==> src/rtl/prt_dp_app_ram_ldr_pkg.sv <==
`default_nettype none
// ============================================================================
// Module      : prt_dp_app_ram_ldr_pkg
// Description : Shared constants and types for the DP application RAM
//               frame loader.
// Revision    : 1.0 - initial release
// ============================================================================
package prt_dp_app_ram_ldr_pkg;

    // Frame start marker; only recognised while idle
    localparam logic [7:0] SYNC_BYTE = 8'hA5;

    // Loader states
    typedef enum logic [2:0] {
        IDLE = 3'd0,
        LEN0 = 3'd1,
        LEN1 = 3'd2,
        DATA = 3'd3,
        CHK  = 3'd4
    } ldr_state_t;

    // Sticky error codes reported on STA_ERR_OUT
    localparam logic [1:0] ERR_NONE = 2'd0;
    localparam logic [1:0] ERR_LEN  = 2'd1;
    localparam logic [1:0] ERR_CHK  = 2'd2;
    localparam logic [1:0] ERR_TMO  = 2'd3;

endpackage
`default_nettype wire

==> src/rtl/dp_app_ram_ldr.sv <==
`default_nettype none
// ============================================================================
// Module      : dp_app_ram_ldr
// Description : Byte-stream frame loader for the DP application RAM init
//               port. Parses A5/LEN/data/CHK frames, assembles little-endian
//               words and emits INIT start/data/valid strobes.
//               Optional inter-byte timeout: DP_APP_RAM_LDR_TIMEOUT_EN.
//               The length register holds P_ADR-1 bits of LEN, so P_ADR<=17.
// Revision    : 1.0 - initial release
// ============================================================================
module dp_app_ram_ldr
    import prt_dp_app_ram_ldr_pkg::*;
#(
    parameter int P_ADR     = 10,
    parameter int P_TIMEOUT = 50000
) (
    input  logic        CLK_IN,
    input  logic        RST_IN,
    input  logic [7:0]  LDR_DAT_IN,
    input  logic        LDR_VLD_IN,
    output logic        INIT_STR_OUT,
    output logic [31:0] INIT_DAT_OUT,
    output logic        INIT_VLD_OUT,
    output logic        STA_BUSY_OUT,
    output logic        STA_DONE_OUT,
    output logic [1:0]  STA_ERR_OUT
);

    localparam int unsigned DEPTH = 32'd1 << (P_ADR - 2);
    localparam int          CW    = P_ADR - 1;

    ldr_state_t    state, state_nxt;
    logic [CW-1:0] len,   len_nxt;
    logic [CW-1:0] cnt,   cnt_nxt;
    logic [1:0]    idx,   idx_nxt;
    logic [7:0]    acc,   acc_nxt;
    logic [7:0]    len_l, len_l_nxt;
    logic [23:0]   wbuf,  wbuf_nxt;
    logic          str,   str_nxt;
    logic          vld,   vld_nxt;
    logic [31:0]   dat,   dat_nxt;
    logic          busy,  busy_nxt;
    logic          done,  done_nxt;
    logic [1:0]    err,   err_nxt;

    logic [15:0]   len_full;
    logic [CW-1:0] cnt_inc;

    assign len_full = {LDR_DAT_IN, len_l};
    assign cnt_inc  = cnt + 1'b1;

`ifdef DP_APP_RAM_LDR_TIMEOUT_EN
    localparam int TW = $clog2(P_TIMEOUT + 1);
    logic [TW-1:0] tmo, tmo_nxt;

    // Idle-cycle counter register
    always_ff @(posedge CLK_IN) begin
        if (!RST_IN) tmo <= '0;
        else         tmo <= tmo_nxt;
    end
`endif

    // State and datapath registers; every output is driven from here
    always_ff @(posedge CLK_IN) begin
        if (!RST_IN) begin
            state <= IDLE;
            len   <= '0;
            cnt   <= '0;
            idx   <= '0;
            acc   <= '0;
            len_l <= '0;
            wbuf  <= '0;
            str   <= 1'b0;
            vld   <= 1'b0;
            dat   <= '0;
            busy  <= 1'b0;
            done  <= 1'b0;
            err   <= ERR_NONE;
        end else begin
            state <= state_nxt;
            len   <= len_nxt;
            cnt   <= cnt_nxt;
            idx   <= idx_nxt;
            acc   <= acc_nxt;
            len_l <= len_l_nxt;
            wbuf  <= wbuf_nxt;
            str   <= str_nxt;
            vld   <= vld_nxt;
            dat   <= dat_nxt;
            busy  <= busy_nxt;
            done  <= done_nxt;
            err   <= err_nxt;
        end
    end

    // Frame parser: next state, word assembly, checksum and status
    always_comb begin
        state_nxt = state;
        len_nxt   = len;
        cnt_nxt   = cnt;
        idx_nxt   = idx;
        acc_nxt   = acc;
        len_l_nxt = len_l;
        wbuf_nxt  = wbuf;
        str_nxt   = 1'b0;
        vld_nxt   = 1'b0;
        dat_nxt   = dat;
        busy_nxt  = busy;
        done_nxt  = done;
        err_nxt   = err;
`ifdef DP_APP_RAM_LDR_TIMEOUT_EN
        tmo_nxt   = '0;
`endif
        if (LDR_VLD_IN) begin
            case (state)
                IDLE: begin
                    if (LDR_DAT_IN == SYNC_BYTE) begin
                        done_nxt  = 1'b0;
                        err_nxt   = ERR_NONE;
                        busy_nxt  = 1'b1;
                        state_nxt = LEN0;
                    end
                end
                LEN0: begin
                    len_l_nxt = LDR_DAT_IN;
                    state_nxt = LEN1;
                end
                LEN1: begin
                    if ((len_full == 16'd0) || (32'(len_full) > DEPTH)) begin
                        err_nxt   = ERR_LEN;
                        busy_nxt  = 1'b0;
                        state_nxt = IDLE;
                    end else begin
                        len_nxt   = len_full[CW-1:0];
                        str_nxt   = 1'b1;
                        cnt_nxt   = '0;
                        idx_nxt   = '0;
                        acc_nxt   = '0;
                        state_nxt = DATA;
                    end
                end
                DATA: begin
                    acc_nxt = acc + LDR_DAT_IN;
                    idx_nxt = idx + 1'b1;
                    case (idx)
                        2'd0: wbuf_nxt[7:0]   = LDR_DAT_IN;
                        2'd1: wbuf_nxt[15:8]  = LDR_DAT_IN;
                        2'd2: wbuf_nxt[23:16] = LDR_DAT_IN;
                        default: begin
                            dat_nxt = {LDR_DAT_IN, wbuf};
                            vld_nxt = 1'b1;
                            cnt_nxt = cnt_inc;
                            if (cnt_inc == len) state_nxt = CHK;
                        end
                    endcase
                end
                CHK: begin
                    if (8'(acc + LDR_DAT_IN) != 8'd0) err_nxt  = ERR_CHK;
                    else                              done_nxt = 1'b1;
                    busy_nxt  = 1'b0;
                    state_nxt = IDLE;
                end
                default: state_nxt = IDLE;
            endcase
        end
`ifdef DP_APP_RAM_LDR_TIMEOUT_EN
        else if (busy) begin
            // A stalled frame is abandoned without emitting its partial word
            if (tmo == TW'(P_TIMEOUT - 1)) begin
                err_nxt   = ERR_TMO;
                busy_nxt  = 1'b0;
                state_nxt = IDLE;
            end else begin
                tmo_nxt = tmo + 1'b1;
            end
        end
`endif
    end

    assign INIT_STR_OUT = str;
    assign INIT_DAT_OUT = dat;
    assign INIT_VLD_OUT = vld;
    assign STA_BUSY_OUT = busy;
    assign STA_DONE_OUT = done;
    assign STA_ERR_OUT  = err;

endmodule
`default_nettype wire

==> config.mk <==
export PLATFORM = asap7
export DESIGN_NAME = dp_app_ram_ldr
export DESIGN_NICKNAME = d
export VERILOG_FILES = /design/src/rtl/prt_dp_app_ram_ldr_pkg.sv /design/src/rtl/dp_app_ram_ldr.sv
export SDC_FILE = /design/constraint.sdc
export NUM_CORES = 1
export LEC_CHECK = 0
export CAP_MARGIN = 20
export CORE_AREA = 1 1 12.5 12.7
export CORNER = WC
export CTS_CLUSTER_DIAMETER = 20
export CTS_CLUSTER_SIZE = 14
export DETAILED_ROUTE_END_ITERATION = 6
export DIE_AREA = 0 0 13.5 13.7
export DONT_BUFFER_PORTS = 1
export PLACE_DENSITY_LB_ADDON = 0.12
export SYNTH_ARGS = -nofsm -noshare
export SYNTH_HDL_FRONTEND = slang
export SYNTH_SLANG_ARGS = --single-unit
==> constraint.sdc <==
# times in ps, capacitances in fF
create_clock -name CLK_IN -period 620 [get_ports CLK_IN]
set_input_delay 62 -clock CLK_IN [delete_from_list [all_inputs] [get_ports CLK_IN]]
set_output_delay 62 -clock CLK_IN [all_outputs]
set_load 10 [all_outputs]
==> asap7_excerpts/config.mk <==
# From asap7/config.mk (excerpt)
# A value set with ?= is a default, which the design's own settings replace.
export DONT_USE_CELLS          = *x1p*_ASAP7* *xp*_ASAP7*
export DONT_USE_CELLS          += SDF* ICG*
export IO_PLACER_H             ?= M4
export IO_PLACER_V             ?= M5
export PLACE_DENSITY ?= 0.60
export MIN_ROUTING_LAYER       ?= M2
export MIN_CLK_ROUTING_LAYER   ?= M4
export MAX_ROUTING_LAYER       ?= M7
==> asap7_excerpts/tech.lef <==
# From asap7/lef/asap7_tech_1x_201209.lef (excerpt)
LAYER M1
  TYPE ROUTING ;
  DIRECTION VERTICAL ;
  PITCH 0.036 ;
  WIDTH 0.018 ;
END M1
LAYER M2
  TYPE ROUTING ;
  DIRECTION HORIZONTAL ;
  WIDTH 0.018 ;
  PITCH 0.045 0.036 ;
END M2
LAYER M3
  TYPE ROUTING ;
  DIRECTION VERTICAL ;
  PITCH 0.036 ;
  WIDTH 0.018 ;
END M3
LAYER M4
  TYPE ROUTING ;
  DIRECTION HORIZONTAL ;
  PITCH 0.048 ;
  WIDTH 0.024 ;
END M4
LAYER M5
  TYPE ROUTING ;
  DIRECTION VERTICAL ;
  PITCH 0.048 ;
  WIDTH 0.024 ;
END M5
LAYER M6
  TYPE ROUTING ;
  DIRECTION HORIZONTAL ;
  PITCH 0.064 ;
  WIDTH 0.032 ;
END M6
LAYER M7
  TYPE ROUTING ;
  DIRECTION VERTICAL ;
  PITCH 0.064 ;
  WIDTH 0.032 ;
  TYPE ROUTING ;
  DIRECTION VERTICAL ;
END M7
# From asap7/lef/asap7sc7p5t_28_R_1x_220121a.lef (excerpt)
SITE asap7sc7p5t
  CLASS CORE ;
  SIZE 0.054 BY 0.270 ;
END asap7sc7p5t
==> asap7_excerpts/setRC.tcl <==
# From asap7/setRC.tcl (excerpt)
# Resistance in kohm and capacitance in fF, per um of wire. Final timing uses extracted values instead.
set_layer_rc -layer M2 -resistance 4.62311E-02 -capacitance 1.84542E-01
set_layer_rc -layer M3 -resistance 3.63251E-02 -capacitance 1.53955E-01
set_layer_rc -layer M4 -resistance 2.03083E-02 -capacitance 1.89434E-01
set_layer_rc -layer M5 -resistance 1.93005E-02 -capacitance 1.71593E-01
set_layer_rc -layer M6 -resistance 1.18619E-02 -capacitance 1.76146E-01
set_layer_rc -layer M7 -resistance 1.25311E-02 -capacitance 1.47030E-01
set_wire_rc -signal -resistance 3.23151E-02 -capacitance 1.73323E-01
set_wire_rc -clock -resistance 5.13971E-02 -capacitance 1.44549E-01
==> asap7_excerpts/cells.lib <==
/* An excerpt, not the whole library; the values are those that the flow read. It holds, for a
   selection of cell families, the type with the most instances after synthesis (run 1). It also
   covers part of the worst setup path after layout (run 1). Some of that path's arcs have their
   delay table, in full. Where several tables fit an arc's edges, the slowest sets its delay; tables
   that set no delay on this path are left out. Units and nominal conditions, the same in each file,
   are given once. Everything else is left out. */
/* asap7/lib/NLDM/asap7sc7p5t_INVBUF_RVT_SS_nldm_220122.lib.gz */
library (asap7sc7p5t_INVBUF_RVT_SS_nldm_211120) {
  delay_model : table_lookup;
  capacitive_load_unit (1,ff);
  leakage_power_unit : "1pW";
  time_unit : "1ps";
  voltage_unit : "1V";
  nom_temperature : 100;
  nom_voltage : 0.63;
  operating_conditions (PVT_0P63V_100C) {
    process : 1;
    temperature : 100;
    voltage : 0.63;
  }
  cell (BUFx2_ASAP7_75t_R) {
    area : 0.0729;
    leakage_power () {
      value : 1885.9;
    }
    pin (Y) {
      direction : output;
      function : "A";
    }
    pin (A) {
      direction : input;
      capacitance : 0.5065;
    }
  }
  cell (INVx1_ASAP7_75t_R) {
    area : 0.04374;
    leakage_power () {
      value : 707.158;
    }
    pin (Y) {
      direction : output;
      function : "!A";
    }
    pin (A) {
      direction : input;
      capacitance : 0.578766;
    }
  }
}
/* asap7/lib/NLDM/asap7sc7p5t_OA_RVT_SS_nldm_211120.lib.gz */
library (asap7sc7p5t_OA_RVT_SS_nldm_211120) {
  lu_table_template (delay_template_7x7_x1) {
    variable_1 : input_net_transition;
    variable_2 : total_output_net_capacitance;
  }
  cell (OA211x2_ASAP7_75t_R) {
    area : 0.11664;
    leakage_power () {
      value : 2244.72;
    }
    pin (Y) {
      direction : output;
      function : "(A1 * B * C) + (A2 * B * C)";
      timing () {
        related_pin : "B";
        timing_sense : positive_unate;
        timing_type : combinational;
        when : "(A1 * A2 * C)";
        cell_fall (delay_template_7x7_x1) {
          index_1 ("5, 10, 20, 40, 80, 160, 320");
          index_2 ("1.44, 2.88, 5.76, 11.52, 23.04, 46.08, 92.16");
          values ( \
            "52.6754, 58.8834, 68.6641, 84.8274, 114.046, 170.411, 282.341", \
            "54.3689, 60.5942, 70.3764, 86.6268, 115.854, 172.225, 284.156", \
            "57.5715, 63.7942, 73.5612, 89.8033, 119.07, 175.448, 287.356", \
            "64.5959, 70.8144, 80.6286, 96.8584, 126.142, 182.533, 294.458", \
            "79.7972, 85.8514, 95.6142, 111.83, 141.093, 197.478, 309.389", \
            "105.545, 112.206, 122.343, 138.857, 168.102, 224.511, 336.308", \
            "141.372, 148.87, 160.256, 177.742, 207.79, 264.297, 376.009" \
          );
        }
      }
    }
    pin (A1) {
      direction : input;
      capacitance : 0.452518;
    }
    pin (A2) {
      direction : input;
      capacitance : 0.481403;
    }
    pin (B) {
      direction : input;
      capacitance : 0.364942;
    }
    pin (C) {
      direction : input;
      capacitance : 0.375156;
    }
  }
}
/* asap7/lib/NLDM/asap7sc7p5t_SEQ_RVT_SS_nldm_220123.lib */
library (asap7sc7p5t_SEQ_RVT_SS_nldm_220123) {
  cell (DFFHQNx1_ASAP7_75t_R) {
    area : 0.2916;
    leakage_power () {
      value : 3148.24;
    }
    pin (QN) {
      direction : output;
      function : "IQN";
    }
    pin (CLK) {
      direction : input;
      capacitance : 0.446638;
    }
    pin (D) {
      direction : input;
      capacitance : 0.524726;
    }
    ff (IQN,IQNN) {
      clocked_on : "CLK";
      next_state : "!D";
    }
  }
}
/* asap7/lib/NLDM/asap7sc7p5t_SIMPLE_RVT_SS_nldm_211120.lib.gz */
library (asap7sc7p5t_SIMPLE_RVT_SS_nldm_211120) {
  lu_table_template (delay_template_7x7_x1) {
    variable_1 : input_net_transition;
    variable_2 : total_output_net_capacitance;
  }
  cell (OR3x1_ASAP7_75t_R) {
    area : 0.08748;
    pin (Y) {
      direction : output;
      function : "(A) + (B) + (C)";
      timing () {
        related_pin : "C";
        timing_sense : positive_unate;
        timing_type : combinational;
        cell_fall (delay_template_7x7_x1) {
          index_1 ("5, 10, 20, 40, 80, 160, 320");
          index_2 ("0.72, 1.44, 2.88, 5.76, 11.52, 23.04, 46.08");
          values ( \
            "43.1336, 48.6578, 57.6897, 73.1781, 101.795, 157.706, 269.092", \
            "44.2832, 49.8127, 58.8612, 74.3498, 102.966, 158.86, 270.26", \
            "46.2898, 51.8108, 60.8392, 76.32, 104.954, 160.882, 272.265", \
            "49.9615, 55.4759, 64.4735, 79.9924, 108.598, 164.506, 275.89", \
            "55.8616, 61.5917, 70.8082, 86.4769, 115.17, 171.063, 282.463", \
            "63.9555, 70.0792, 79.7669, 95.8531, 124.937, 181.136, 292.48", \
            "75.9836, 82.5547, 92.858, 109.67, 139.301, 195.703, 307.468" \
          );
        }
      }
    }
    pin (A) {
      direction : input;
      capacitance : 0.549179;
    }
    pin (B) {
      direction : input;
      capacitance : 0.510903;
    }
    pin (C) {
      direction : input;
      capacitance : 0.511424;
    }
  }
}
; ---- Word-level counts from Yosys, hierarchy flattened
; Index checks and enable logic that the tools add are counted.
[totals]
input_bits = 11
wordCells = 83
reg_bits = 101
out_inout_bits = 38
[op_classes]
magnitude_cmp = 1
n_reduce_logical = 23
eq_ne = 15
muxes = 24
addsub = 3
bitwise = 2
[ops]
columns = cell, n
row1 = 3-bit AND reduction, 8
row2 = 9-bit two-way mux, 2
row3 = 9-bit case mux with 2 select lines, 1
row4 = 16-bit by 9-bit greater-than comparator with 1-bit output (second input constant), 1
row5 = 16-bit logical NOT, 1
row6 = 8-bit case mux with 2 select lines, 1
row7 = 4-bit AND reduction, 4
row8 = 2-bit != test (second input constant), 7
row9 = 3-bit case mux with 4 select lines, 1
row10 = 2-bit two-way mux, 5
row11 = 9-bit by 1-bit adder with 9-bit output (second input constant), 1
row12 = 9-bit equality test, 1
row13 = 3-bit two-way mux, 3
row14 = 8-bit adder, 1
row15 = 8-bit equality test (second input constant), 1
row16 = 8-bit two-way mux, 1
row17 = 8-bit nonzero test, 1
row18 = 3-bit by 2-bit equality test with 1-bit output (second input constant), 2
row19 = 1-bit two-way mux, 6
row20 = 2-bit case mux with 3 select lines, 1
row21 = 5-bit AND reduction, 1
row22 = 2-bit case mux with 2 select lines, 1
row23 = 2-bit nonzero test, 2
row24 = 3-bit by 1-bit equality test with 1-bit output (second input constant), 1
row25 = other kinds (13), 14

; ---- Depth between registers and ports, before layout
; Gate-level depths: netlist (run 1).
[depth]
depth_word = 5
mapped_depth = 10
mapped_depth_nobuf = 9

; ---- Least setup slack after synthesis (run 1)
; No wires, ideal clock.
[synth_timing]
path_type = register to register
startpoint = register acc[0]
endpoint = register done (netlist: STA_DONE_OUT)
t_arrival_ps = 507.3
setup_ps = 27.6
stages_incl_launch_ff = 11
setup_slack_ps = 85.1
synth_period_minus_slack_ps = 534.9
t_required_ps = 592.4
path_buffers = 1
cell_sequence = DFFHQNx1 -> INVx1 -> AND2x2 -> FAx1 -> MAJx2 -> OA21x2 -> XOR2x2 -> AND5x1 -> AND4x1 -> OA211x2 -> BUFx2
[synth_via]
elab_chain_cells = 4
[synth_lines]
columns = element, line_no
row1 = start: declaration, dp_app_ram_ldr.sv:36  ; logic [7:0] acc, acc_nxt;
row2 = start signal: assignment, dp_app_ram_ldr.sv:84  ; acc <= acc_nxt;
row3 = 8-bit adder, dp_app_ram_ldr.sv:158  ; if (8'(acc + LDR_DAT_IN) != 8'd0) err_nxt = ERR_CHK;
row4 = 8-bit nonzero test, dp_app_ram_ldr.sv:158
row5 = 2-bit != test (no source line), -
row6 = 4-bit AND reduction (no source line), -
row7 = end signal: assignment, dp_app_ram_ldr.sv:91  ; done <= done_nxt;
row8 = end: declaration, dp_app_ram_ldr.sv:43  ; logic done, done_nxt;
; Every way passes these cells.
; A chain may end at the register's enable or synchronous reset.

; ---- Final worst setup path (run 1)
[layout_timing]
startpoint = register cnt[4]
endpoint = register state[1]
[layout_via]
elab_chain_cells = 4
[layout_lines]
columns = element, line_no
row1 = start: declaration, dp_app_ram_ldr.sv:34  ; logic [CW-1:0] cnt, cnt_nxt;
row2 = start signal: assignment, dp_app_ram_ldr.sv:82  ; cnt <= cnt_nxt;
row3 = 9-bit by 1-bit adder with 9-bit output, dp_app_ram_ldr.sv:50  ; assign cnt_inc = cnt + 1'b1;
row4 = 9-bit equality test, dp_app_ram_ldr.sv:153  ; if (cnt_inc == len) state_nxt = CHK;
row5 = 2-bit != test (no source line), -
row6 = 4-bit AND reduction (no source line), -
row7 = end signal: assignment, dp_app_ram_ldr.sv:80  ; state <= state_nxt;
row8 = end: declaration, dp_app_ram_ldr.sv:32  ; ldr_state_t state, state_nxt;
; Every way passes these cells.

; ---- Cells and area after synthesis (run 1), for the excerpt's cell types
[synth_cells_by_type]
columns = cell_type, n, area_um2
row1 = BUFx2, 112, 8.165
row2 = DFFHQNx1, 101, 29.452
row3 = OA211x2, 82, 9.564
row4 = INVx1, 81, 3.543
row5 = OR3x1, 9, 0.787
row6 = other types (29), 250, 26.113
row7 = all cells, 635, 77.624

; ---- Cell delays on the worst setup path of the routed design (run 1)
; Loads are pin plus wire capacitance. Wire resistance can move a delay away from a plain table lookup.
[layout_launch]
path_type = register to register
launch_clock_arrival_ps = 97.3
[layout_arcs]
columns = cell_type, arc, edges, input_wire_delay_ps, input_slew_ps, fanout, output_load_fF, arc_delay_ps, out_arrival_ps
row1 = DFFHQNx1, CLK -> QN, rise -> fall, 0.0, 44.2, 5, 4.05, 111.3, 208.6
row2 = OR5x1, E -> Y, fall -> fall, 0.2, 68.0, 7, 5.60, 115.3, 324.1
row3 = OR3x1, C -> Y, fall -> fall, 0.7, 78.1, 4, 3.26, 72.4, 397.2
row4 = OR2x2, B -> Y, fall -> fall, 0.3, 46.1, 3, 3.16, 52.5, 450.0
row5 = XNOR2x1, A -> Y, fall -> fall, 0.2, 27.0, 2, 1.03, 34.7, 484.9
row6 = AO32x1, A2 -> Y, fall -> fall, 0.1, 20.2, 3, 2.31, 56.1, 541.1
row7 = OA211x2, B -> Y, fall -> fall, 0.2, 34.8, 1, 0.92, 60.5, 601.8
row8 = AOI211x1, B -> Y, fall -> rise, 0.1, 21.4, 1, 0.66, 22.5, 624.4
[layout_path_end]
t_arrival_ps = 624.4
t_required_ps = 695.9
setup_slack_ps = 71.5

==> results of run 1 <==
-- worst paths after layout --
path / depth (start not counted) / endpoint / slack, ps / startpoint
worst min register to register: 2 / acc[1] / 97 / acc[1]
worst max-delay path: 7 / state[1] / 72 / cnt[4]
worst max register to register: 7 / state[1] / 72 / cnt[4]
worst min-delay path: 2 / idx[1] / 8 / RST_IN
-- routing by layer --
layer	global-route usage (%)	part of all wire, %
M7	0	0
M2	21.4	44
M4	2.33	7.5
M6	0	0
M3	15.8	45
M5	2.82	3.0
-- placed cells by master (no fill, tap or decap), types with 2 or more instances in the layout --
cell type / instances
INVx1: 81
AO32x1: 3
OR4x1: 4
XNOR2x2: 18
AOI211x1: 3
BUFx4: 9
AND4x1: 5
AOI21x1: 2
OA211x2: 82
AO21x1: 40
NOR3x1: 2
OAI22x1: 4
OR3x1: 9
AND5x1: 3
OA21x2: 27
BUFx2: 15
NOR2x1: 15
OA22x2: 2
INVx3: 2
MAJx2: 2
OR2x2: 5
AND3x1: 13
OAI21x1: 6
OR5x1: 2
XOR2x2: 5
NAND2x1: 62
DFFHQNx1: 101
AND2x2: 18
-- where the power goes --
group	internal [uW]	leakage [uW]	switching [uW]
clock network	32.4	0.0294	53.6
logic	10.9	0.724	13.8
registers	154	0.254	2.76
-- cells by family (layout without fill, tap and decap cells) --
logic type / after synthesis / count (layout) / share of synthesized area, %
simple gates: 138 / 138 / 16.1
fa+ha+maj: 3 / 3 / 0.601
buf+inv: 196 / 114 / 15.6
xor+xnor: 24 / 24 / 4.98
compound gates: 173 / 173 / 24.8
flops: 101 / 101 / 37.9
-- metrics by stage --
stage | hold slack [ps] | cells
2_1_floorplan | 87.9 | 635
3_3_place_gp | 72.4 | 614
3_5_place_dp | 72.8 | 614
4_1_cts | 5.75 | 639
5_1_grt | 2.91 | 639
6_report | 7.72 | 639
-- final cells by class --
type / instances / area [sq um]
Inverter: 81 / 3.54
Fill cell: 689 / 58.0
Timing Repair Buffer: 17 / 1.36
Multi-Input combinational cell: 338 / 36.1
Clock inverter: 5 / 0.714
Sequential cell: 101 / 29.5
Tap cell: 86 / 2.51
Clock buffer: 11 / 1.24
-- flip-flops by register name (all words and copies together), names as in the netlist, 2 cells and up --
register and count:
INIT_DAT_OUT 32, cnt 9, wbuf 24, idx 2, len 9, state 3
len_l 8, acc 8, STA_ERR_OUT 2
-- timing repair --
action                                 4_1_cts  5_1_grt
setup endpoints to repair                    0        0
endpoints found under the hold margin       93        0
hold buffers                                 9        0
==> impl_metrics.toml, run 1 <==
[synth]
synth_top_area_cell = "DFFHQNx1"
ys_top_cells_by_area = "DFFHQNx1, OA211x2, BUFx2, NAND2x1, INVx1"
synth_top_area_share_pct = 37.9
avgSynthCellArea_sq_um = 0.122
ys_ff_latch = 101
syn_inst = 635
yosysSeqAreaShare_pct = 37.9
synthDistinctLibCells = 34
synthTopCellsByCount = "BUFx2, DFFHQNx1, OA211x2"
postSynth.asyncResetShare_pct = 0
yosysMostFrequentCell = "BUFx2"
ys_warn_count = 1
ys.flop_type = "DFFHQNx1"
synth.cell_area_sq_um = 77.6
syn_nets = 647

[timing]
fin_ws_ps = 71.5
finalCritPeriodShare_pct = 88.5
finalHoldViolations = 0
fmaxAchievable_ghz = 1.82
tns_ps = 0
setup_viol = 0
rsz0062_at_grt = "no"
clock_skew_ps = 8.70
final.min_clock_period_ps = 548
maxSlewHeadroom_pct = 35.8
maxSlewViolCount = 0
tightestPinTransition_ps = 206

[floorplanning]
initial_utilization_pct = 58.4
die_x_um = 13.5
core_area_sq_um = 133
die_h_um = 13.7
std_cell_rows = 43
pin_count = 49
dieArea_sq_um = 185

[clocking]
post-cts-setup-buffers = 0
cts_sinks = 101
cts-buffers-inserted = 9
cts_max_path_buffers = 2
htreeDepth = 3
path_clk_slew_ps = 48
insertion_delay_ps = 100
clockRootBuffer = "BUFx4"
cts_tree = "built"

[power_and_ir_drop]
design_power_total_uw = 269
powerDensity_nw_per_um2 = 3590
peakVddDrop_v = 0.00169
power_leakage_uw = 1.01

[setup_path]
crit_family = "simple AND/OR/NAND/NOR gates"
critPathBufInv = 0
crit_chain = "OR5x1, OR3x1, OR2x2, XNOR2x1, AO32x1, OA211x2, AOI211x1"
path_max_fanout = 7
cp-end-kind = "register"
path_class = "reg -> reg"
slowest_delay_ps = 115
critPathLaunchType = "register"
required_ps = 696
crit_arrival_ps = 624
critical-path-slowest-cell = "OR5x1"

[placed_design]
dpl_cell_area_sq_um = 72.2
portBuffers = 0
globalplace.congestion = 0.541
dpl.hpwl_um = 865
preCtsSetupSlack_ps = 81.4

[route]
wl_per_cell_um = 2.02
viasPerCell = 7.22
route.m3.wl_um = 582
wl_m4_um = 97
postRouteAntennaNets = 0
dr.pass1.iters = 3
finalWirelength_um = 1290
drt_iter0_drc = 175
wl_m2_um = 572
route.vias.total = 4613
drc_errors = 0

[grt]
grt_pass1_vias = 4095
grt_use_total_pct = 8.61
grt_pass1_wl_um = 2030
grt_max_degree = 92
grt-ovfl-total = 0

[run]
drv_cap = 0

[cells_and_area]
final_nets = 560
fin_area_sq_um = 74.9
area_growth_pct = -3.51
diodes = 0
drive_gt1_share_pct = 35.3
fin_util_pct = 56.4

[status]
status = "complete, no violations"

[hold_path]
hold_class = "in -> reg"
(Power assumes the default switching activity.)
==> inputs of run 2 (changes only) <==
ABC_AREA = 1   (was unset)
CORE_AREA = 1 1 12.7 12.9   (was 1 1 12.5 12.7)
DIE_AREA = 0 0 13.7 13.9   (was 0 0 13.5 13.7)
==> run 2 against run 1 <==
Net effect:
- critical path type unchanged
- via count is 4.2% higher
- sequential power grew 11%
- largest cell class unchanged
- worst setup slack improved by 7.3 ps
- power increased by 27%
==> impl_metrics.toml, run 2 <==
[cells_and_area]
diodes = 0
layout_commonest_cell = "INVx1"
fin_util_pct = 59.3
layout_common_cells = "INVx1, DFFHQNx1, NAND2x1"
drive_gt1_share_pct = 29.7
area_growth_pct = 0.218
final_nets = 633
largest_reg_flops = 32

[timing]
finalCritPeriodShare_pct = 87.3
clock_skew_ps = 8.28
final.min_clock_period_ps = 541
tns_ps = 0
fmaxAchievable_ghz = 1.85
tightestPinTransition_ps = 208
maxSlewViolCount = 0
setup_viol = 0
fin_hold_ws_ps = 7.46
maxSlewHeadroom_pct = 35.0
rsz0062_at_grt = "no"
finalHoldViolations = 0

[grt]
grt_pass1_wl_um = 2170
grt_pass1_vias = 4330
grt-ovfl-total = 0
grt_max_degree = 77
grt_use_total_pct = 8.81

[route]
drt_iter0_drc = 105
finalWirelength_um = 1340
viasPerCell = 6.75
dr.pass1.iters = 4
route.vias.total = 4805
postRouteAntennaNets = 0
drc_errors = 0
wl_per_cell_um = 1.89

[synth]
synth_top_area_cell = "DFFHQNx1"
ys_top_cells_by_area = "DFFHQNx1, OA21x2, NAND2x1, INVx1, OA211x2"
yosysSeqAreaShare_pct = 36.8
synthDistinctLibCells = 38
avgSynthCellArea_sq_um = 0.123
synth_top_area_share_pct = 36.8
synth.cell_area_sq_um = 80.1
syn_inst = 653
ys.flop_type = "DFFHQNx1"
syn_nets = 665
ys_warn_count = 1
yosysMostFrequentCell = "INVx1"
synthTopCellsByCount = "INVx1, DFFHQNx1, NAND2x1"
ys_ff_latch = 101
postSynth.asyncResetShare_pct = 0

[setup_path]
slowest_delay_ps = 114
r2r-end = "INIT_DAT_OUT[25]"
crit_chain = "INVx1, AND3x1, AND3x1, INVx1, BUFx2, OA21x2, BUFx2"
crit-reg2reg-launch = "state[0]"
path_class = "reg -> reg"
critPathLaunchType = "register"
path_max_fanout = 32
crit_arrival_ps = 638
critical-path-slowest-cell = "AND3x1"
cp-end-kind = "register"
rrSetupSlack_ps = 79
rr_worst_depth = 7
required_ps = 717

[clocking]
cts_max_path_buffers = 2
clockRootBuffer = "BUFx4"
insertion_delay_ps = 97
htreeDepth = 3
path_clk_slew_ps = 46
cts-buffers-inserted = 9
cts_tree = "built"
cts_sinks = 101
post-cts-setup-buffers = 0

[run]
drv_cap = 0

[floorplanning]
dieArea_sq_um = 190
pin_count = 49
initial_utilization_pct = 59.1
die_h_um = 13.9
die_x_um = 13.7
core_area_sq_um = 135
std_cell_rows = 43

[hold_path]
hold_path_depth = 2
hold_class = "in -> reg"
min_from = "LDR_DAT_IN[0]"
hold_end = "INIT_DAT_OUT[24]"

[power_and_ir_drop]
peakVddDrop_v = 0.00145
powerDensity_nw_per_um2 = 4260
power_leakage_uw = 1.04

[placed_design]
dpl.hpwl_um = 961
portBuffers = 0
globalplace.congestion = 0.536

[status]
status = "complete, no violations"
==> run 2: changes by cell type after synthesis, moves of 6 or more <==
cell	previous run	this run
OAI21x1	6	23
AOI21x1	2	31
NAND2x1	62	73
INVx2	0	6
OA21x2	27	70
NOR2x1	15	40
OA211x2	82	33
XNOR2x2	18	7
INVx1	81	114
AND2x2	18	10
NAND3x1	0	8
AO21x1	40	15
BUFx2	112	47
==> run 2: per-layer routing <==
layer	wire length (um)	part of all wire [%]	GRT usage [%]
M6	0	0	0
M5	38	2.8	2.65
M7	0	0	0
M3	647	48	17.8
M4	89	6.6	2.15
M2	567	42	20.3
==> run 2: area by class of cell <==
cell class	count	area [sq um]
fillers	753	55.2
multi-input cells	366	39.3
flip-flops and latches	101	29.5
inverters	122	5.53
well taps	86	2.51
repair buffers	21	1.71
clock buffers	13	1.47
clock inverters	3	0.306
==> run 2: timing repair <==
action | 4_1_cts | 5_1_grt
setup endpoints to repair | 0 | 0
endpoints found under the hold margin | 77 | 0
hold buffers | 16 | 0
==> run 2: worst max-delay path by stage <==
stage          startpoint                to  slack, ps  cells past startpoint
2_1_floorplan      acc[0]      STA_DONE_OUT        146                     12
3_3_place_gp     state[1]            len[8]        109                      8
3_5_place_dp     state[1]            len[8]        105                      8
4_1_cts          state[0]  INIT_DAT_OUT[25]         85                      7
5_1_grt          state[0]  INIT_DAT_OUT[26]         56                      7
6_report         state[0]  INIT_DAT_OUT[25]         79                      7
==> run 2: critical path, delay by kind of cell (launching register included) <==
family	cells	cell delay [ps]
simple gates	2	166
compound gates	1	63
buf+inv	4	190
flops	1	106
==> run 2: kinds of logic (layout without fill, tap and decap cells) <==
family | Yosys count | count (layout) | synth area share, %
buf+inv | 186 | 159 | 14.2
compound gates | 180 | 180 | 24.8
xor+xnor | 17 | 17 | 3.42
fa+ha+maj | 1 | 1 | 0.255
simple gates | 168 | 168 | 20.6
flops | 101 | 101 | 36.8
==> run 2: metrics by stage <==
step | power, uW | setup slack, ps | area [sq um] | std cells
floorplan | 259 | 146 | 80.1 | 653
CTS | 344 | 85.4 | 80.3 | 712
global route | 353 | 56.2 | 80.3 | 712
global placement | 260 | 109 | 77.2 | 680
detailed placement | 261 | 105 | 77.2 | 680
finish | 342 | 78.8 | 80.3 | 712
==> run 2: where the power goes <==
group          switching [uW]  internal (uW)  leakage (uW)
Clock                    50.2           35.2        0.0301
Sequential               8.38            165         0.254
Combinational            50.4           31.6         0.753
Total                     109            232          1.04
